This run uses the IHP SG13G2 PDK with a modified .lib file. The gates' delay, capacitance and power values were changed, so the results differ from those of the original IHP SG13G2. The other PDK files (.lef, .gds, wire RC) are unchanged.

[src/rtl/bus_arbiter_if.sv]
// Bus arbitration signal bundle: master requests and slave completion in,
// one-hot grant/ack and status out. The arbiter sits on the slave modport.
interface bus_arbiter_if #(
  parameter int N = 4
);
  localparam int OW = (N > 1) ? $clog2(N) : 1;

  logic [N-1:0]  bus_req;
  logic          xfer_done;
  logic [N-1:0]  bus_grant;
  logic [N-1:0]  bus_ack;
  logic [OW-1:0] owner;
  logic          bus_busy;
  logic          timeout_err;

  modport slave (
    input  bus_req, xfer_done,
    output bus_grant, bus_ack, owner, bus_busy, timeout_err
  );

  modport master (
    output bus_req, xfer_done,
    input  bus_grant, bus_ack, owner, bus_busy, timeout_err
  );
endinterface

[src/rtl/bus_arbiter.sv]
// Round-robin bus arbiter. One tenure at a time: IDLE picks a winner starting
// at the priority pointer, GRANT holds the bus until the slave completes or the
// tenure times out, RELEASE drops ack/busy before the next arbitration.
module bus_arbiter #(
  parameter int N       = 4,
  parameter int TIMEOUT = 16
) (
  input  logic         clk,
  input  logic         reset,
  bus_arbiter_if.slave bus
);
  localparam int OW = (N > 1) ? $clog2(N) : 1;
  localparam int CW = (TIMEOUT > 1) ? $clog2(TIMEOUT) : 1;

  typedef enum logic [1:0] {IDLE, GRANT, RELEASE} state_t;

  state_t        state_q, state_d;
  logic [OW-1:0] ptr_q, ptr_d;
  logic [CW-1:0] cnt_q, cnt_d;
  logic [N-1:0]  grant_q, grant_d;
  logic [N-1:0]  ack_q, ack_d;
  logic [OW-1:0] owner_q, owner_d;
  logic          busy_q, busy_d;
  logic          terr_q, terr_d;

  logic [OW-1:0] win;
  logic [OW-1:0] ix;
  logic          tenure_end;

  // Winner scan: walk offsets from far to near so the nearest requester at or
  // after ptr is the last one written.
  always_comb begin
    win = '0;
    ix  = '0;
    for (int k = N - 1; k >= 0; k--) begin
      ix = OW'((int'(ptr_q) + k) % N);
      if (bus.bus_req[ix]) win = ix;
    end
  end

  // Done wins over timeout when both land on the same cycle.
  assign tenure_end = bus.xfer_done || (cnt_q == CW'(TIMEOUT - 1));

  // Next-state and registered-output logic.
  always_comb begin
    state_d = state_q;
    ptr_d   = ptr_q;
    cnt_d   = cnt_q;
    grant_d = grant_q;
    ack_d   = ack_q;
    owner_d = owner_q;
    busy_d  = busy_q;
    terr_d  = terr_q;
    case (state_q)
      IDLE: begin
        if (|bus.bus_req) begin
          grant_d = N'(1) << win;
          owner_d = win;
          busy_d  = 1'b1;
          cnt_d   = '0;
          state_d = GRANT;
        end
      end
      GRANT: begin
        cnt_d = cnt_q + CW'(1);
        if (tenure_end) begin
          grant_d = '0;
          ack_d   = N'(1) << owner_q;
          terr_d  = !bus.xfer_done;
          ptr_d   = (owner_q == OW'(N - 1)) ? '0 : owner_q + OW'(1);
          state_d = RELEASE;
        end
      end
      RELEASE: begin
        ack_d   = '0;
        terr_d  = 1'b0;
        busy_d  = 1'b0;
        state_d = IDLE;
      end
      default: state_d = IDLE;
    endcase
  end

  // State and output registers; reset abandons any tenure without an ack.
  always_ff @(posedge clk or negedge reset) begin
    if (!reset) begin
      state_q <= IDLE;
      ptr_q   <= '0;
      cnt_q   <= '0;
      grant_q <= '0;
      ack_q   <= '0;
      owner_q <= '0;
      busy_q  <= 1'b0;
      terr_q  <= 1'b0;
    end else begin
      state_q <= state_d;
      ptr_q   <= ptr_d;
      cnt_q   <= cnt_d;
      grant_q <= grant_d;
      ack_q   <= ack_d;
      owner_q <= owner_d;
      busy_q  <= busy_d;
      terr_q  <= terr_d;
    end
  end

  assign bus.bus_grant   = grant_q;
  assign bus.bus_ack     = ack_q;
  assign bus.owner       = owner_q;
  assign bus.bus_busy    = busy_q;
  assign bus.timeout_err = terr_q;
endmodule

[src/flat_wrapper.sv]
// flat-port wrapper written by rule: the top's interface ports become plain ports
module bus_arbiter_flat 
#(
  parameter int N       = 4,
  parameter int TIMEOUT = 16
)
  (clk, reset, bus_bus_req, bus_xfer_done, bus_bus_grant, bus_bus_ack, bus_owner, bus_bus_busy, bus_timeout_err);
  bus_arbiter_if #(.N(N)) bus_i ();
  input  logic clk;
  input  logic reset;
  input wire logic [$bits(bus_i.bus_req)-1:0] bus_bus_req;
  input wire logic [$bits(bus_i.xfer_done)-1:0] bus_xfer_done;
  output wire logic [$bits(bus_i.bus_grant)-1:0] bus_bus_grant;
  output wire logic [$bits(bus_i.bus_ack)-1:0] bus_bus_ack;
  output wire logic [$bits(bus_i.owner)-1:0] bus_owner;
  output wire logic [$bits(bus_i.bus_busy)-1:0] bus_bus_busy;
  output wire logic [$bits(bus_i.timeout_err)-1:0] bus_timeout_err;
  assign bus_i.bus_req = bus_bus_req;
  assign bus_i.xfer_done = bus_xfer_done;
  assign bus_bus_grant = bus_i.bus_grant;
  assign bus_bus_ack = bus_i.bus_ack;
  assign bus_owner = bus_i.owner;
  assign bus_bus_busy = bus_i.bus_busy;
  assign bus_timeout_err = bus_i.timeout_err;
  bus_arbiter #(.N(N), .TIMEOUT(TIMEOUT)) u_core (.clk(clk), .reset(reset), .bus(bus_i));
endmodule
[config.mk]
export PLATFORM = ihp-sg13g2
export DESIGN_NAME = bus_arbiter_flat
export DESIGN_NICKNAME = d
export VERILOG_FILES = /design/src/rtl/bus_arbiter_if.sv /design/src/rtl/bus_arbiter.sv /design/src/flat_wrapper.sv
export SDC_FILE = /design/constraint.sdc
export NUM_CORES = 1
export LEC_CHECK = 0
export ABC_AREA = 1
export BUFFER_PORTS_ARGS = -buffer_cell sg13g2_buf_2
export CORE_AREA = 35 35 98 101
export DETAILED_ROUTE_END_ITERATION = 7
export DIE_AREA = 0 0 133 136
export HOLD_SLACK_MARGIN = 0.03
export LIB_FILES = /design/modified/sg13g2_stdcell_typ_1p20V_25C.lib
export MAX_ROUTING_LAYER = Metal4
export PLACE_DENSITY = 0.84
export SYNTH_ARGS = -nofsm -noshare
export SYNTH_HDL_FRONTEND = slang
export SYNTH_SLANG_ARGS = --single-unit
[constraint.sdc]
create_clock -name clk -period 0.9 [get_ports clk]
set_clock_uncertainty 0.1 [all_clocks]
set_input_delay 0 -clock clk [delete_from_list [all_inputs] [get_ports clk]]
set_output_delay 0 -clock clk [all_outputs]
set_load 0.005 [all_outputs]
[ihp-sg13g2_excerpts/config.mk]
# From ihp-sg13g2/config.mk (excerpt)
# A value set with ?= is a default, which the design's own settings replace.
export DONT_USE_CELLS += \
sg13g2_lgcp_1 \
sg13g2_sighold \
sg13g2_slgcp_1 \
sg13g2_dfrbp_2
export MIN_ROUTING_LAYER    ?= Metal2
export MAX_ROUTING_LAYER    ?= Metal5
[ihp-sg13g2_excerpts/tech.lef]
# From ihp-sg13g2/lef/sg13g2_tech.lef (excerpt)
LAYER Metal1
  TYPE ROUTING ;
  DIRECTION HORIZONTAL ;
  PITCH 0.42 ;
  WIDTH 0.16 ;
END Metal1
LAYER Metal2
  TYPE ROUTING ;
  DIRECTION VERTICAL ;
  PITCH 0.48 ;
  WIDTH 0.20 ;
END Metal2
LAYER Metal3
  TYPE ROUTING ;
  DIRECTION HORIZONTAL ;
  PITCH 0.42 ;
  WIDTH 0.20 ;
END Metal3
LAYER Metal4
  TYPE ROUTING ;
  DIRECTION VERTICAL ;
  PITCH 0.48 ;
  WIDTH 0.20 ;
END Metal4
LAYER Metal5
  TYPE ROUTING ;
  DIRECTION HORIZONTAL ;
  PITCH 0.42 ;
  WIDTH 0.20 ;
END Metal5
# From ihp-sg13g2/lef/sg13g2_stdcell.lef (excerpt)
SITE CoreSite
  CLASS CORE ;
  SIZE 0.48 BY 3.78 ;
END CoreSite
[ihp-sg13g2_excerpts/setRC.tcl]
# From ihp-sg13g2/setRC.tcl (excerpt)
# kohm/um and pF/um, for estimates until the routed wires are extracted.
set_layer_rc -layer Metal2 -resistance 2.53519E-03 -capacitance 1.69121E-04
set_layer_rc -layer Metal3 -resistance 1.54329E-03 -capacitance 1.82832E-04
set_layer_rc -layer Metal4 -resistance 6.31424E-04 -capacitance 1.66454E-04
set_layer_rc -layer Metal5 -resistance 6.84051E-04 -capacitance 8.57431E-05
set_wire_rc -signal -resistance 2.07259E-03 -capacitance 1.73072E-04
set_wire_rc -clock -resistance 2.48603E-03 -capacitance 1.44812E-04
[ihp-sg13g2_excerpts/modified/cells.lib]
/* Modified .lib (not the original IHP SG13G2 values) */
/* An excerpt, not the whole library; the values are the modified ones that the flow read. It holds,
   for a selection of cell families, the type with the most instances after synthesis (run 1). It
   also covers part of the worst setup path after synthesis (run 1). Delay tables are given for some
   arcs of that path, cut to the rows and columns near its slews and loads. Further tables are
   examples, with their first few index points only. Other cells, attributes and tables are omitted.
   */
/* /design/modified/sg13g2_stdcell_typ_1p20V_25C.lib (modified) */
library (sg13g2_stdcell_typ_1p20V_25C) {
  delay_model : table_lookup;
  capacitive_load_unit (1,pf);
  leakage_power_unit : "1pW";
  time_unit : "1ns";
  voltage_unit : "1V";
  input_threshold_pct_fall : 50;
  input_threshold_pct_rise : 50;
  nom_voltage : 1.2;
  output_threshold_pct_fall : 50;
  output_threshold_pct_rise : 50;
  slew_lower_threshold_pct_fall : 20;
  slew_lower_threshold_pct_rise : 20;
  slew_upper_threshold_pct_fall : 80;
  slew_upper_threshold_pct_rise : 80;
  power_lut_template (POWER_7x7ds1) {
    variable_1 : input_transition_time;
    variable_2 : total_output_net_capacitance;
  }
  lu_table_template (TIMING_DELAY_7x7ds1) {
    variable_1 : input_net_transition;
    variable_2 : total_output_net_capacitance;
  }
  power_lut_template (passive_POWER_7x1ds1) {
    variable_1 : input_transition_time;
  }
  cell (sg13g2_a21oi_1) {
    area : 9.072;
    cell_leakage_power : 106.464;
    pin (Y) {
      direction : "output";
      function : "!((A1*A2)+B1)";
      timing () {
        related_pin : "A2";
        timing_sense : negative_unate;
        timing_type : combinational;
        cell_rise (TIMING_DELAY_7x7ds1) {
          index_1 ("0.0186, 0.0966");
          index_2 ("0.001, 0.0234");
          values ( \
            "0.0445059, 0.151025", \
            "0.0673308, 0.177906" \
          );
        }
      }
    }
    pin (A1) {
      direction : "input";
      capacitance : 0.00235086;
    }
    pin (A2) {
      direction : "input";
      capacitance : 0.0023786;
    }
    pin (B1) {
      direction : "input";
      capacitance : 0.00224507;
    }
  }
  cell (sg13g2_and3_1) {
    area : 12.7008;
    cell_leakage_power : 118.796;
    pin (X) {
      direction : "output";
      function : "(A*B*C)";
      timing () {
        related_pin : "A";
        timing_sense : positive_unate;
        timing_type : combinational;
        cell_rise (TIMING_DELAY_7x7ds1) {
          index_1 ("0.0186, 0.0966");
          index_2 ("0.001, 0.0234, 0.039");
          values ( \
            "0.0656273, 0.120821, 0.152914", \
            "0.088841, 0.144407, 0.17671" \
          );
        }
      }
    }
    pin (A) {
      direction : "input";
      capacitance : 0.00278929;
    }
    pin (B) {
      direction : "input";
      capacitance : 0.00276585;
    }
    pin (C) {
      direction : "input";
      capacitance : 0.00277473;
    }
  }
  cell (sg13g2_buf_16) {
    area : 45.36;
    cell_leakage_power : 1191.44;
    pin (X) {
      direction : "output";
      function : "A";
      timing () {
        related_pin : "A";
        timing_sense : positive_unate;
        timing_type : combinational;
        cell_rise (TIMING_DELAY_7x7ds1) {
          index_1 ("0.0966, 0.174");
          index_2 ("0.001, 0.3744");
          values ( \
            "0.0477411, 0.0860758", \
            "0.0601933, 0.0995561" \
          );
        }
      }
    }
    pin (A) {
      direction : "input";
      capacitance : 0.0129579;
    }
  }
  cell (sg13g2_dfrbpq_1) {
    area : 48.9888;
    cell_leakage_power : 474.78;
    pin (Q) {
      direction : "output";
      function : "IQ";
      timing () {
        related_pin : "CLK";
        timing_sense : non_unate;
        timing_type : rising_edge;
        cell_rise (TIMING_DELAY_7x7ds1) {
          index_1 ("0.0186, 0.0966");
          index_2 ("0.0234, 0.039");
          values ( \
            "0.168383, 0.201303", \
            "0.197374, 0.230382" \
          );
        }
      }
    }
    pin (CLK) {
      direction : "input";
      capacitance : 0.00216035;
      internal_power () {
        rise_power (passive_POWER_7x1ds1) {
          index_1 ("0.0186, 0.0966");
          values ( \
            "0.0157969, 0.0152445" \
          );
        }
      }
    }
    pin (D) {
      direction : "input";
      capacitance : 0.0011073;
    }
    pin (RESET_B) {
      direction : "input";
      capacitance : 0.00396759;
    }
    ff (IQ,IQN) {
      clear : "RESET_B'";
      clocked_on : "CLK";
      next_state : "D";
    }
  }
  cell (sg13g2_inv_1) {
    area : 5.4432;
    cell_leakage_power : 50.4026;
    pin (Y) {
      direction : "output";
      function : "!(A)";
      timing () {
        related_pin : "A";
        timing_sense : negative_unate;
        timing_type : combinational;
        cell_rise (TIMING_DELAY_7x7ds1) {
          index_1 ("0.0186, 0.0966");
          index_2 ("0.001, 0.0234");
          values ( \
            "0.0108993, 0.0449954", \
            "0.0211117, 0.0675109" \
          );
        }
      }
      internal_power () {
        related_pin : "A";
        rise_power (POWER_7x7ds1) {
          index_1 ("0.0186, 0.0966, 0.174");
          index_2 ("0.001, 0.0234, 0.039");
          values ( \
            "0.00217127, 0.00279212, 0.00278358", \
            "0.00217063, 0.00244652, 0.00255614", \
            "0.002433, 0.00236686, 0.00243309" \
          );
        }
      }
    }
    pin (A) {
      direction : "input";
      capacitance : 0.00220794;
    }
  }
  cell (sg13g2_mux2_2) {
    area : 19.9584;
    cell_leakage_power : 222.69;
    pin (X) {
      direction : "output";
      function : "(!S*A0)+(S*A1)";
      timing () {
        related_pin : "A0";
        timing_sense : positive_unate;
        timing_type : combinational;
        cell_rise (TIMING_DELAY_7x7ds1) {
          index_1 ("0.0186, 0.0966, 0.174");
          index_2 ("0.001, 0.0468");
          values ( \
            "0.0531067, 0.0989796", \
            "0.0753365, 0.121473", \
            "0.091486, 0.138592" \
          );
        }
      }
    }
    pin (A0) {
      direction : "input";
      capacitance : 0.00221766;
    }
    pin (A1) {
      direction : "input";
      capacitance : 0.00230022;
    }
    pin (S) {
      direction : "input";
      capacitance : 0.00403374;
    }
  }
  cell (sg13g2_nand2_1) {
    area : 7.2576;
    cell_leakage_power : 66.6214;
    pin (Y) {
      direction : "output";
      function : "!(A*B)";
      internal_power () {
        related_pin : "B";
        rise_power (POWER_7x7ds1) {
          index_1 ("0.0186, 0.0966");
          index_2 ("0.001, 0.0234");
          values ( \
            "0.00232096, 0.00249651", \
            "0.00213945, 0.00233454" \
          );
        }
      }
    }
    pin (A) {
      direction : "input";
      capacitance : 0.00225103;
    }
    pin (B) {
      direction : "input";
      capacitance : 0.00232293;
    }
  }
  cell (sg13g2_nand2_2) {
    area : 10.8864;
    pin (Y) {
      direction : "output";
      function : "!(A*B)";
      timing () {
        related_pin : "B";
        timing_sense : negative_unate;
        timing_type : combinational;
        cell_fall (TIMING_DELAY_7x7ds1) {
          index_1 ("0.0186, 0.0966, 0.174");
          index_2 ("0.001, 0.0468");
          values ( \
            "0.031192, 0.123862", \
            "0.0533406, 0.158242", \
            "0.0657755, 0.187584" \
          );
        }
      }
    }
    pin (A) {
      direction : "input";
      capacitance : 0.00436146;
    }
    pin (B) {
      direction : "input";
      capacitance : 0.00445624;
    }
  }
  cell (sg13g2_nand3_1) {
    area : 9.072;
    pin (Y) {
      direction : "output";
      function : "!(A*B*C)";
      timing () {
        related_pin : "C";
        timing_sense : negative_unate;
        timing_type : combinational;
        cell_fall (TIMING_DELAY_7x7ds1) {
          index_1 ("0.0186, 0.0966");
          index_2 ("0.001, 0.0234");
          values ( \
            "0.0531505, 0.179037", \
            "0.0770904, 0.2081" \
          );
        }
      }
    }
    pin (A) {
      direction : "input";
      capacitance : 0.00224622;
    }
    pin (B) {
      direction : "input";
      capacitance : 0.0023474;
    }
    pin (C) {
      direction : "input";
      capacitance : 0.00232375;
    }
  }
  cell (sg13g2_nor2_1) {
    area : 7.2576;
    cell_leakage_power : 80.4358;
    pin (Y) {
      direction : "output";
      function : "!(A+B)";
    }
    pin (A) {
      direction : "input";
      capacitance : 0.00337515;
    }
    pin (B) {
      direction : "input";
      capacitance : 0.00324016;
    }
  }
  cell (sg13g2_nor2_2) {
    area : 10.8864;
    pin (Y) {
      direction : "output";
      function : "!(A+B)";
      timing () {
        related_pin : "A";
        timing_sense : negative_unate;
        timing_type : combinational;
        cell_rise (TIMING_DELAY_7x7ds1) {
          index_1 ("0.0186, 0.0966");
          index_2 ("0.001, 0.0234, 0.039");
          values ( \
            "0.029152, 0.0785902, 0.112154", \
            "0.0464188, 0.101305, 0.135458" \
          );
        }
        cell_fall (TIMING_DELAY_7x7ds1) {
          index_1 ("0.0186, 0.0966");
          index_2 ("0.001, 0.0234");
          values ( \
            "0.0174972, 0.0376045", \
            "0.0361785, 0.0680548" \
          );
        }
      }
    }
    pin (A) {
      direction : "input";
      capacitance : 0.00644169;
    }
    pin (B) {
      direction : "input";
      capacitance : 0.0062208;
    }
  }
  cell (sg13g2_o21ai_1) {
    area : 9.072;
    cell_leakage_power : 101.312;
    pin (Y) {
      direction : "output";
      function : "!((A1+A2)*B1)";
      timing () {
        related_pin : "A1";
        timing_sense : negative_unate;
        timing_type : combinational;
        cell_rise (TIMING_DELAY_7x7ds1) {
          index_1 ("0.0186, 0.0966");
          index_2 ("0.001, 0.0234");
          values ( \
            "0.0601573, 0.201264", \
            "0.0858135, 0.230429" \
          );
        }
      }
    }
    pin (A1) {
      direction : "input";
      capacitance : 0.0030344;
    }
    pin (A2) {
      direction : "input";
      capacitance : 0.00300654;
    }
    pin (B1) {
      direction : "input";
      capacitance : 0.00288867;
    }
  }
  cell (sg13g2_xor2_1) {
    area : 14.5152;
    cell_leakage_power : 158.943;
    pin (X) {
      direction : "output";
      function : "(A^B)";
      timing () {
        related_pin : "A";
        timing_sense : non_unate;
        timing_type : combinational;
        cell_rise (TIMING_DELAY_7x7ds1) {
          index_1 ("0.0186, 0.0966");
          index_2 ("0.001, 0.0234, 0.039");
          values ( \
            "0.0434574, 0.141094, 0.207964", \
            "0.0646313, 0.165588, 0.232676" \
          );
        }
      }
    }
    pin (A) {
      direction : "input";
      capacitance : 0.00563036;
    }
    pin (B) {
      direction : "input";
      capacitance : 0.0050329;
    }
  }
}
The following results are with the modified .lib, not the original.
# ---- The excerpt's cells in the synthesized netlist (run 1)
# cell_type n area_um2
set synth_cells_by_type {}
lappend synth_cells_by_type {inv_1 26 141.5}
lappend synth_cells_by_type {dfrbpq_1 20 979.8}
lappend synth_cells_by_type {nand2_1 20 145.2}
lappend synth_cells_by_type {nor2_1 19 137.9}
lappend synth_cells_by_type {nor2_2 13 141.5}
lappend synth_cells_by_type {a21oi_1 10 90.7}
lappend synth_cells_by_type {nand3_1 6 54.4}
lappend synth_cells_by_type {nand2_2 5 54.4}
lappend synth_cells_by_type {o21ai_1 4 36.3}
lappend synth_cells_by_type {buf_16 1 45.4}
lappend synth_cells_by_type {mux2_2 1 20.0}
lappend synth_cells_by_type {xor2_1 1 14.5}
lappend synth_cells_by_type {and3_1 1 12.7}
lappend synth_cells_by_type {{other types (11)} 24 275.8}
lappend synth_cells_by_type {total 151 2150.0}

# ---- Slew, load and delay along the worst setup path after synthesis (run 1)
# OpenSTA, ideal clock, no wires.
dict set report synth_path_start {
  kind {register to register}
  launch_clock_arrival_ns 0.0000
}
# cell_type arc edges in_slew_ns load_pF cell_delay_ns out_arrival_ns
set synth_arcs {}
lappend synth_arcs {dfrbpq_1 {CLK to Q} {rise to rise} 0.0000 0.0308 0.1770 0.1770}
lappend synth_arcs {buf_16 {A to X} {rise to rise} 0.1008 0.0479 0.0532 0.2303}
lappend synth_arcs {nor2_2 {A to Y} {rise to fall} 0.0150 0.0099 0.0244 0.2546}
lappend synth_arcs {nor2_2 {A to Y} {fall to rise} 0.0188 0.0100 0.0491 0.3038}
lappend synth_arcs {nand2_2 {A to Y} {rise to fall} 0.0444 0.0066 0.0445 0.3483}
lappend synth_arcs {a21oi_1 {A2 to Y} {fall to rise} 0.0343 0.0046 0.0666 0.4148}
lappend synth_arcs {nand2_2 {B to Y} {rise to fall} 0.0539 0.0087 0.0576 0.4724}
lappend synth_arcs {nor2_2 {A to Y} {fall to rise} 0.0382 0.0048 0.0422 0.5146}
lappend synth_arcs {nand3_1 {C to Y} {rise to fall} 0.0293 0.0022 0.0633 0.5780}
lappend synth_arcs {nand2_1 {A to Y} {fall to rise} 0.0432 0.0011 0.0276 0.6055}
dict set report synth_capture {
  t_arrival_ns 0.6055
  required_time_ns 0.7124
  slack_ns 0.1069
}

The following results are with the modified .lib, not the original.
==> impl_metrics.py, run 1 <==
metrics = {
    "outcome": {
        "outcome": "finished clean",
    },
    "clocking": {
        "ctsLongestPathBuffers": 2,
        "number_of_clock_buffers_inserted_by_tritoncts": 5,
        "cts.sinks": 20,
        "tritoncts": "built",
        "clock_network_latency_to_the_later_pin_of_the_worst_skew_pair_ns": 0.09,
        "worst_setup_hold_path_clk_slew_ns": 0.03,
        "cts-root-buf": "sg13g2_buf_2",
        "htree_levels": 2,
    },
    "power_and_ir_drop": {
        "power_density_nw_per_um2": 1891,
        "ir_drop_mv": 12.03,
        "static-leakage-power_nw": 73.55,
    },
    "synth": {
        "postSynthNetCount": 158,
        "synth_sequential_area_ratio": 0.4557,
        "synth_top_cell_by_area": "sg13g2_dfrbpq_1",
        "post_synth_instance_area_um2": 2150,
        "ranking_of_synthesized_cells_by_area": "sg13g2_dfrbpq_1 (46%), sg13g2_nand2_1 (6.8%), sg13g2_inv_1 (6.6%)",
        "post_synth.cell_area_avg_um2": 14.24,
        "ys_seq_elements": 20,
        "distinct_cells_synth": 24,
        "synthesis.instances": 151,
        "post-synth-top-area-fraction": 0.4557,
        "ys_warn_count": 1,
    },
    "cells_and_area": {
        "stdcell_area_um2": 2395,
        "share_of_final_layout_standard_cells_stronger_than_drive_strength_1": 0.3111,
        "footprint_of_the_flip_flops_and_latches_um2": 981.6,
        "antenna_cells": 0,
        "layout.filler_cells": 209,
        "multi_input_area_um2": 947.1,
        "num-nets-final": 189,
        "syn_to_final_growth_pct": 11.39,
        "postLayoutCoreUtil": 0.6298,
    },
    "grt": {
        "global_route.usage.total": 0.04214,
        "global_route.overflow_total": 0,
        "vias_in_the_first_global_route": 1052,
        "grt_first_pass_wirelength_mm": 6.156,
        "number_of_antenna_violations_at_the_first_check_in_global_routing": 0,
        "pin_count_of_the_biggest_net_entering_global_routing": 9,
    },
    "routing": {
        "drt_pre_antenna_iters": 4,
        "drtAntennaViolNets": 0,
        "via_per_inst": 5.622,
        "num_vias": 1012,
        "drtIter0Drc": 87,
        "detailroute.wirelength.metal4_um": 49,
        "routedWlPerCell_um": 21.68,
        "metal2Wirelength_mm": 2.130,
        "post-route-drc-count": 0,
        "metal3WireLength_mm": 1.722,
        "detail_route.wirelength_mm": 3.902,
    },
    "floorplan": {
        "dieArea_um2": 18090,
        "rows": 16,
        "floorplan.io_pins": 19,
        "die_h_um": 136,
        "tap-cell-count": 0,
        "initial_core_util": 0.5654,
        "core_area_um2": 3803,
        "fp.dieW_um": 133,
    },
    "timing": {
        "timing.final.setup_violations": 0,
        "fmax_ghz": 1.165,
        "timing.final.crit_share": 0.9536,
        "period_minus_ws_final_ns": 0.8582,
        "worst_max_slew_margin_expressed_relative_to_the_limit": 0.9454,
        "finalHoldViolCount": 0,
        "worst-slew-pin-transition_ns": 0.1369,
        "fanout_violations": 0,
        "drv_slew": 0,
        "setup_total_negative_slack_ns": 0,
    },
    "critical_path": {
        "critPathCaptureType": "flip-flop",
        "worst-setup-path-type": "reg2reg",
        "worst-r2r-setup-slack_ns": 0.04,
        "worst_ep_required_time_ns": 0.80,
        "path_max_fanout": 7,
        "worstSetupStartpointType": "flip-flop",
        "worst_ep_arrival_time_ns": 0.75,
    },
    "place": {
        "placement.io_buffers": 18,
        "gp_congestion": 0.6012,
        "dpl.hpwl_mm": 3.074,
        "dpl-instance-area_um2": 2290,
    },
    "run": {
        "max_cap_viol_count": 0,
    },
    "worst_hold_path": {
        "worst_hold_path_type": "in2reg",
    },
}
==> layer usage <==
layer   GRT usage  part of all wire  up-vias
Metal1          -                 -      550
Metal2    0.07556              0.55      449
Metal3    0.04886              0.44       13
Metal4          0             0.013        0
Metal5          -                 0        -
==> layout by cell type (no fill, tap or decap), drive strengths merged <==
cell and count:
a21oi 13, nor2b 2, o21ai 4, nand3 6
a221oi 1, dlygate4sd3 2, dfrbpq 20, a21o 2
nand2 25, xor2 1, inv 29, nor2 32
nor3 10, mux2 1, a22oi 1, nand3b 1
buf 29, and3 1
==> synthesized netlist by cell type <==
master,n
sg13g2_a21o_1,2
sg13g2_a21oi_1,10
sg13g2_a21oi_2,3
sg13g2_a221oi_1,1
sg13g2_a22oi_1,1
sg13g2_and3_1,1
sg13g2_buf_16,1
sg13g2_buf_8,1
sg13g2_dfrbpq_1,20
sg13g2_inv_1,26
sg13g2_inv_2,2
sg13g2_inv_8,1
sg13g2_mux2_2,1
sg13g2_nand2_1,20
sg13g2_nand2_2,5
sg13g2_nand3_1,6
sg13g2_nand3b_1,1
sg13g2_nor2_1,19
sg13g2_nor2_2,13
sg13g2_nor2b_1,1
sg13g2_nor2b_2,1
sg13g2_nor3_1,10
sg13g2_o21ai_1,4
sg13g2_xor2_1,1
==> logic make-up after synthesis <==
group	count (synthesis)	share of synthesized area
DFF	20	0.4557
and+or+nand+nor	77	0.3122
AOI/OAI and AO/OA	21	0.1029
buffers and inverters	31	0.1131
muxes	1	0.009283
xor gates and xnor gates	1	0.006751
==> worst max-delay path, cell delays in order (launching register included) <==
cell and delay [ns]:
sg13g2_dfrbpq_1 0.14, sg13g2_buf_4 0.06, sg13g2_inv_8 0.02, sg13g2_nor2_1 0.05
sg13g2_nor2_2 0.04, sg13g2_nand2_1 0.03, sg13g2_nand2_1 0.07, sg13g2_nor2_2 0.06
sg13g2_nor3_1 0.04, sg13g2_nor2_2 0.06, sg13g2_nand3_1 0.07, sg13g2_nand2_1 0.04
==> where the power goes <==
| part | switching (mW) | internal, mW |
|---|---|---|
| Sequential | 0.143 | 2.42 |
| Combinational | 0.831 | 0.828 |
| Clock | 0.153 | 0.156 |
| Total | 1.13 | 3.40 |
==> per-stage QoR <==
stage	total power, mW	hold WS [ns]	std cells	setup slack [ns]
2_1_floorplan	3.810	-0.02627	151	0.1069
3_3_place_gp	4.088	0.03017	173	0.05562
3_5_place_dp	4.140	0.02773	173	0.03298
4_1_cts	4.471	0.06519	180	0.02599
5_1_grt	4.766	0.08595	180	-0.002320
6_report	4.530	0.07009	180	0.04179
==> worst paths after layout <==
path / to / cells past startpoint / from
min in group asynchronous: u_core.bus.bus_grant[1] / 2 / reset
worst min register to register: u_core.cnt_q[0] / 2 / u_core.cnt_q[0]
max in group asynchronous: u_core.bus.bus_grant[2] / 3 / reset
worst min-delay path: u_core.state_q[0] / 5 / bus_bus_req[2]
worst max register to register: u_core.bus.bus_grant[2] / 11 / u_core.ptr_q[0]
worst max-delay path: u_core.bus.bus_grant[2] / 11 / u_core.ptr_q[0]
==> registers in the layout, indices dropped and copies added (netlist names) <==
signal / count
u_core.bus.owner: 2
u_core.bus.timeout_err: 1
u_core.cnt_q: 4
u_core.bus.bus_grant: 4
u_core.ptr_q: 2
u_core.bus.bus_busy: 1
u_core.state_q: 2
u_core.bus.bus_ack: 4
==> what timing repair did <==
item                                    in CTS  in global routing
hold buffers                                 2                  0
setup buffers                                0                  0
resized for setup                            0                  7
endpoints found under the setup margin       0                  5
hold endpoints to repair                     7                  0
==> layout make-up <==
cell class	count	share of cell area
timing repair buffer	26	0.1030
inverter	29	0.07273
sequential	20	0.4098
clock buffer	5	0.01894
multi-input combinational	100	0.3955
No activity file was read; power rests on OpenSTA's default activity.
==> run 2, diff against run 1 <==
CELL_PAD_IN_SITES_DETAIL_PLACEMENT = 1   (was unset)
CELL_PAD_IN_SITES_GLOBAL_PLACEMENT = 1   (was unset)
CORE_AREA = unset   (was 35 35 98 101)
CORE_MARGIN = 35   (was unset)
CORE_UTILIZATION = 44   (was unset)
DIE_AREA = unset   (was 0 0 133 136)
PLACE_DENSITY = 0.85   (was 0.84)
The following results are with the modified .lib, not the original.
==> run 2 against run 1 <==
Global-route usage decreased by 0.12 points. Combinational power increased by 8%. Die area increased by 8.2%. Setup slack got worse by 0.013 ns. Power increased by 6.3%. Via count increased by 4.1%.
==> impl_metrics.py, run 2 (synthesized netlist as in run 1, its figures left out) <==
metrics = {
    "timing": {
        "worst_max_slew_margin_expressed_relative_to_the_limit": 0.8797,
        "timing.final.crit_share": 0.9679,
        "worst-slew-pin-transition_ns": 0.3017,
        "post-route-worst-setup-slack_ns": 0.02888,
        "fanout_violations": 0,
        "grt_setup_unrepaired": "true",
        "timing.final.setup_violations": 0,
        "fmax_ghz": 1.148,
        "drv_slew": 0,
        "finalHoldViolCount": 0,
        "period_minus_ws_final_ns": 0.8711,
    },
    "clocking": {
        "tritoncts": "built",
        "number_of_clock_buffers_inserted_by_tritoncts": 5,
        "clock_network_latency_to_the_later_pin_of_the_worst_skew_pair_ns": 0.09,
        "cts-root-buf": "sg13g2_buf_4",
        "cts.sinks": 20,
        "worst_setup_hold_path_clk_slew_ns": 0.02,
        "ctsLongestPathBuffers": 2,
        "htree_levels": 2,
    },
    "grt": {
        "global_route.usage.total": 0.04092,
        "vias_in_the_first_global_route": 1130,
        "global_route.overflow_total": 0,
        "pin_count_of_the_biggest_net_entering_global_routing": 9,
        "number_of_antenna_violations_at_the_first_check_in_global_routing": 0,
        "grt_first_pass_wirelength_mm": 6.652,
    },
    "critical_path": {
        "r2r_end": "u_core.bus.bus_grant[2]",
        "worst-r2r-setup-slack_ns": 0.03,
        "path_max_fanout": 6,
        "critical_path.cell_chain": "buf_4, nor2_2, nor2_2, nand2_1, nand2_2, nand2_1, nand2_2, inv_1, nor2_2, nand3_1, nand2_1",
        "worst-r2r-cell-count": 11,
        "worst_ep_arrival_time_ns": 0.77,
        "critPathCaptureType": "flip-flop",
        "critical_path.reg2reg.startpoint": "u_core.ptr_q[0]",
        "critical-path-slowest-cell": "sg13g2_dfrbpq_2",
        "worst-setup-path-type": "reg2reg",
        "critical_path_buf_inv_count": 2,
        "worstSetupStartpointType": "flip-flop",
        "crit_family": "simple AND/OR/NAND/NOR gates",
        "slowest_cell_delay_on_critical_path_ns": 0.14,
        "worst_ep_required_time_ns": 0.80,
    },
    "cells_and_area": {
        "postLayoutCoreUtil": 0.5525,
        "num-nets-final": 192,
        "final_common_cell": "sg13g2_inv_1",
        "instances_no_fill": 183,
        "most_frequent_cells_in_the_layout": "sg13g2_inv_1 (26), sg13g2_buf_2 (19), sg13g2_nand2_1 (18), sg13g2_dfrbpq_1 (18), sg13g2_nor2_2 (17)",
        "share_of_final_layout_standard_cells_stronger_than_drive_strength_1": 0.3388,
        "footprint_of_the_flip_flops_and_latches_um2": 983.4,
        "layout.filler_cells": 340,
        "stdcell_area_um2": 2471,
        "syn_to_final_growth_pct": 14.94,
        "antenna_cells": 0,
        "multi_input_area_um2": 963.4,
    },
    "worst_hold_path": {
        "worstHoldStart": "bus_bus_req[2]",
        "worst_hold_path_type": "in2reg",
        "hold_end": "u_core.state_q[0]",
        "min_path_cells": 5,
    },
    "floorplan": {
        "die_h_um": 139.9,
        "dieArea_um2": 19570,
        "tap-cell-count": 0,
        "fp.dieW_um": 139.9,
        "initial_core_util": 0.4807,
        "floorplan.io_pins": 19,
        "core_area_um2": 4473,
        "rows": 17,
    },
    "routing": {
        "detail_route.wirelength_mm": 4.449,
        "drtAntennaViolNets": 0,
        "drt_pre_antenna_iters": 4,
        "via_per_inst": 5.754,
        "drtIter0Drc": 51,
        "post-route-drc-count": 0,
        "routedWlPerCell_um": 24.31,
        "num_vias": 1053,
    },
    "place": {
        "detailedPlace.worstSlack_ns": 0.001303,
        "number_of_instances_in_the_placed_design": 172,
        "gp_congestion": 0.5962,
        "dpl.hpwl_mm": 3.596,
        "dpl-instance-area_um2": 2283,
        "placement.io_buffers": 18,
    },
    "power_and_ir_drop": {
        "fin_total_pwr_mw": 4.816,
        "power_density_nw_per_um2": 1949,
        "ir_drop_mv": 12.09,
        "static-leakage-power_nw": 84.02,
    },
    "run": {
        "max_cap_viol_count": 0,
    },
    "outcome": {
        "outcome": "finished clean",
    },
}
run 2: cell types whose count changed in the layout (fill, tap and decap cells not counted), sizes merged:
cell	delta
buf	+3
run 2: area by class of cell:
cell class	instances	area share
multi-input combinational	100	0.3899
timing repair buffer	29	0.1123
inverter	29	0.07048
clock buffer	5	0.02937
sequential	20	0.3979
run 2: per-stage QoR:
step / hold WS, ns / setup TNS, ns
6_report: 0.07835 / 0
5_1_grt: 0.1044 / -0.09884
4_1_cts: 0.07338 / 0
3_5_place_dp: 0.02777 / 0
3_3_place_gp: 0.02732 / 0
2_1_floorplan: -0.02627 / 0
run 2: worst register-to-register path, delay by kind of cell (launching register included):
kind	cells	stage delay (ns)
flip-flops	1	0.14
AND/OR/NAND/NOR	9	0.46
buffers and inverters	2	0.09
run 2: routing by layer:
layer | track usage | wire (um)
Metal2 | 0.06752 | 2412
Metal3 | 0.05232 | 1950
Metal4 | 0 | 86
Metal5 | - | 0
run 2: repair_timing:
item	4_1_cts	5_1_grt
setup buffers	0	4
hold buffers	2	0
endpoints found under the hold margin	7	0
pin swaps	0	6
setup endpoints to repair	1	4
resized for setup	3	11
run 2: power breakdown:
| group | switching [mW] | internal (mW) |
|---|---|---|
| Clock | 0.159 | 0.288 |
| Sequential | 0.151 | 2.43 |
| Combinational | 0.882 | 0.908 |
| Total | 1.19 | 3.62 |
run 2: worst max path at each step:
stage,depth (start not counted),startpoint,slack (ns),end
finish,11,u_core.ptr_q[0],0.03,u_core.bus.bus_grant[2]
global route,11,u_core.ptr_q[0],-0.03,u_core.bus.bus_grant[2]
CTS,11,u_core.ptr_q[0],0.01,u_core.bus.bus_grant[0]
detailed placement,9,u_core.ptr_q[1],0.001,u_core.bus.bus_grant[0]
global placement,11,u_core.ptr_q[0],0.04,u_core.bus.bus_grant[0]
floorplan,9,u_core.ptr_q[0],0.11,u_core.bus.bus_grant[0]
==> run 3, diff against run 2 <==
CAP_MARGIN = 20   (was unset)
CORE_MARGIN = unset   (was 35)
SETUP_SLACK_MARGIN = 0.1   (was unset)
The following results are with the modified .lib, not the original.
==> run 3 against run 2 <==
Sequential power barely moved. Critical path depth fell by 2. Via count rose by 6.8%. Power rose by 7.8%. Combinational power rose by 20%. Maximum frequency rose by 0.21%. Largest power group unchanged. Highest routed layer unchanged.
==> impl_metrics.py, run 3 (synthesized netlist as in run 1, its figures left out) <==
metrics = {
    "routing": {
        "drtIter0Drc": 56,
        "via_per_inst": 5.597,
        "routedWlPerCell_um": 23.14,
        "post-route-drc-count": 0,
        "drtAntennaViolNets": 0,
        "num_vias": 1125,
        "drt_pre_antenna_iters": 4,
        "detail_route.wirelength_mm": 4.651,
    },
    "place": {
        "placement.io_buffers": 18,
        "dpl.hpwl_mm": 3.282,
        "gp_congestion": 0.5786,
    },
    "critical_path": {
        "slowest_cell_delay_on_critical_path_ns": 0.17,
        "worst_ep_arrival_time_ns": 0.77,
        "critical_path.cell_chain": "buf_2, nand3_1, nand2_2, nor2_1, a21oi_2, nor2_2, nor2_2, nand3_1, nand2_1",
        "worst-r2r-setup-slack_ns": 0.03,
        "worstSetupEndpoint": "u_core.bus.bus_grant[2]",
        "cp_num_cells": 9,
        "crit_family": "simple AND/OR/NAND/NOR gates",
        "critical_path_buf_inv_count": 1,
        "critical-path-slowest-cell": "sg13g2_dfrbpq_2",
        "worst_ep_required_time_ns": 0.80,
        "worst-r2r-cell-count": 9,
        "path_max_fanout": 7,
        "worstSetupStartpointType": "flip-flop",
        "worst-setup-path-type": "reg2reg",
        "critical_path.reg2reg.startpoint": "u_core.ptr_q[1]",
        "timing.critical_path.from": "u_core.ptr_q[1]",
        "r2r_end": "u_core.bus.bus_grant[2]",
        "critPathCaptureType": "flip-flop",
    },
    "grt": {
        "global_route.overflow_total": 0,
        "global_route.usage.total": 0.08179,
        "grt_first_pass_wirelength_mm": 6.998,
        "vias_in_the_first_global_route": 1158,
        "pin_count_of_the_biggest_net_entering_global_routing": 9,
        "number_of_antenna_violations_at_the_first_check_in_global_routing": 0,
    },
    "clocking": {
        "cts.sinks": 20,
        "cts-root-buf": "sg13g2_buf_4",
        "tritoncts": "built",
        "clock_network_latency_to_the_later_pin_of_the_worst_skew_pair_ns": 0.09,
        "worst_setup_hold_path_clk_slew_ns": 0.02,
        "htree_levels": 2,
        "number_of_clock_buffers_inserted_by_tritoncts": 5,
        "ctsLongestPathBuffers": 2,
    },
    "worst_hold_path": {
        "worst_hold_path_type": "in2reg",
    },
    "cells_and_area": {
        "most_frequent_cells_in_the_layout": "sg13g2_inv_1 (24), sg13g2_buf_1 (23), sg13g2_nor2_2 (20), sg13g2_buf_2 (20), sg13g2_dfrbpq_1 (18)",
        "final_common_cell": "sg13g2_inv_1",
        "postLayoutCoreUtil": 0.5648,
        "antenna_cells": 0,
        "num-nets-final": 210,
        "syn_to_final_growth_pct": 24.39,
        "share_of_final_layout_standard_cells_stronger_than_drive_strength_1": 0.3781,
    },
    "timing": {
        "worst_max_slew_margin_expressed_relative_to_the_limit": 0.9363,
        "period_minus_ws_final_ns": 0.8693,
        "drv_slew": 0,
        "worst-slew-pin-transition_ns": 0.1597,
        "fmax_ghz": 1.150,
        "grt_setup_unrepaired": "true",
        "setup_total_negative_slack_ns": 0,
        "timing.final.setup_violations": 0,
        "timing.final.crit_share": 0.9659,
        "fanout_violations": 0,
        "finalHoldViolCount": 0,
    },
    "floorplan": {
        "tap-cell-count": 0,
        "rows": 18,
        "core_area_um2": 4736,
        "initial_core_util": 0.4540,
        "floorplan.io_pins": 19,
        "dieArea_um2": 11010,
        "die_h_um": 104.9,
        "fp.dieW_um": 104.9,
    },
    "power_and_ir_drop": {
        "fin_total_pwr_mw": 5.194,
        "power_density_nw_per_um2": 1942,
        "ir_drop_mv": 16.47,
        "static-leakage-power_nw": 87.97,
    },
    "run": {
        "max_cap_viol_count": 0,
    },
    "outcome": {
        "outcome": "finished clean",
    },
}
run 3: cell count changes in the layout (fill, tap and decap cells not counted), moves of 3 or more:
cell / change
sg13g2_nor2_2: +3
sg13g2_nand2_1: -5
sg13g2_buf_1: +17
sg13g2_nor2_1: -3
sg13g2_nand2_2: +5
run 3: what timing repair did:
item / in CTS / in global routing
resized for setup: 26 / 3
hold buffers: 2 / 0
setup buffers: 10 / 12
gates cloned: 0 / 0
pin swaps: 13 / 20
setup endpoints to repair: 8 / 14
hold endpoints to repair: 9 / 0
run 3: stage by stage:
step / setup slack [ns] / instance area [um2] / instances / hold slack, ns
after detailed placement: -0.008712 / 2283 / 172 / 0.03935
final: 0.03067 / 2674 / 201 / 0.07651
after floorplan: 0.1069 / 2150 / 151 / -0.02627
after global placement: 0.05969 / 2283 / 172 / 0.03035
after global routing: -0.001458 / 2674 / 201 / 0.1018
after CTS: 0.05809 / 2569 / 189 / 0.07582
run 3: worst min-delay path by stage:
| stage | depth (start not counted) | end | from | slack (ns) |
|---|---|---|---|---|
| finish | 5 | u_core.state_q[0] | bus_bus_req[2] | 0.08 |
| global route | 5 | u_core.state_q[0] | bus_bus_req[2] | 0.10 |
| CTS | 5 | u_core.state_q[0] | bus_bus_req[2] | 0.08 |
| detailed placement | 1 | u_core.bus.bus_ack[0] | reset | 0.04 |
| global placement | 4 | u_core.state_q[0] | bus_xfer_done | 0.03 |
| floorplan | 0 | u_core.bus.bus_ack[0] | reset | -0.03 |
run 3: layer usage:
metal	global-route usage	wire length, um	vias up
Metal3	0.07014	1552	16
Metal1	-	-	592
Metal5	-	0	-
Metal2	0.1792	3015	517
Metal4	0	83	0
run 3: cell type report:
type | instances | area [um2]
inverter | 29 | 177.8
timing repair buffer | 47 | 428.2
multi-input combinational | 100 | 1012
sequential | 20 | 983.4
clock buffer | 5 | 72.58
fill | 351 | 2061
run 3: tightest hold or removal path, delay by kind of cell:
family                 cells  cell delay, ns
buffers and inverters      2            0.06
AND/OR/NAND/NOR            1            0.06
AO/OA/AOI/OAI              2            0.10
run 3: where the power goes:
| group | total (mW) | switching, mW | internal, mW |
|---|---|---|---|
| clock | 0.451 | 0.163 | 0.288 |
| sequential | 2.59 | 0.167 | 2.43 |
| combinational | 2.15 | 1.00 | 1.15 |
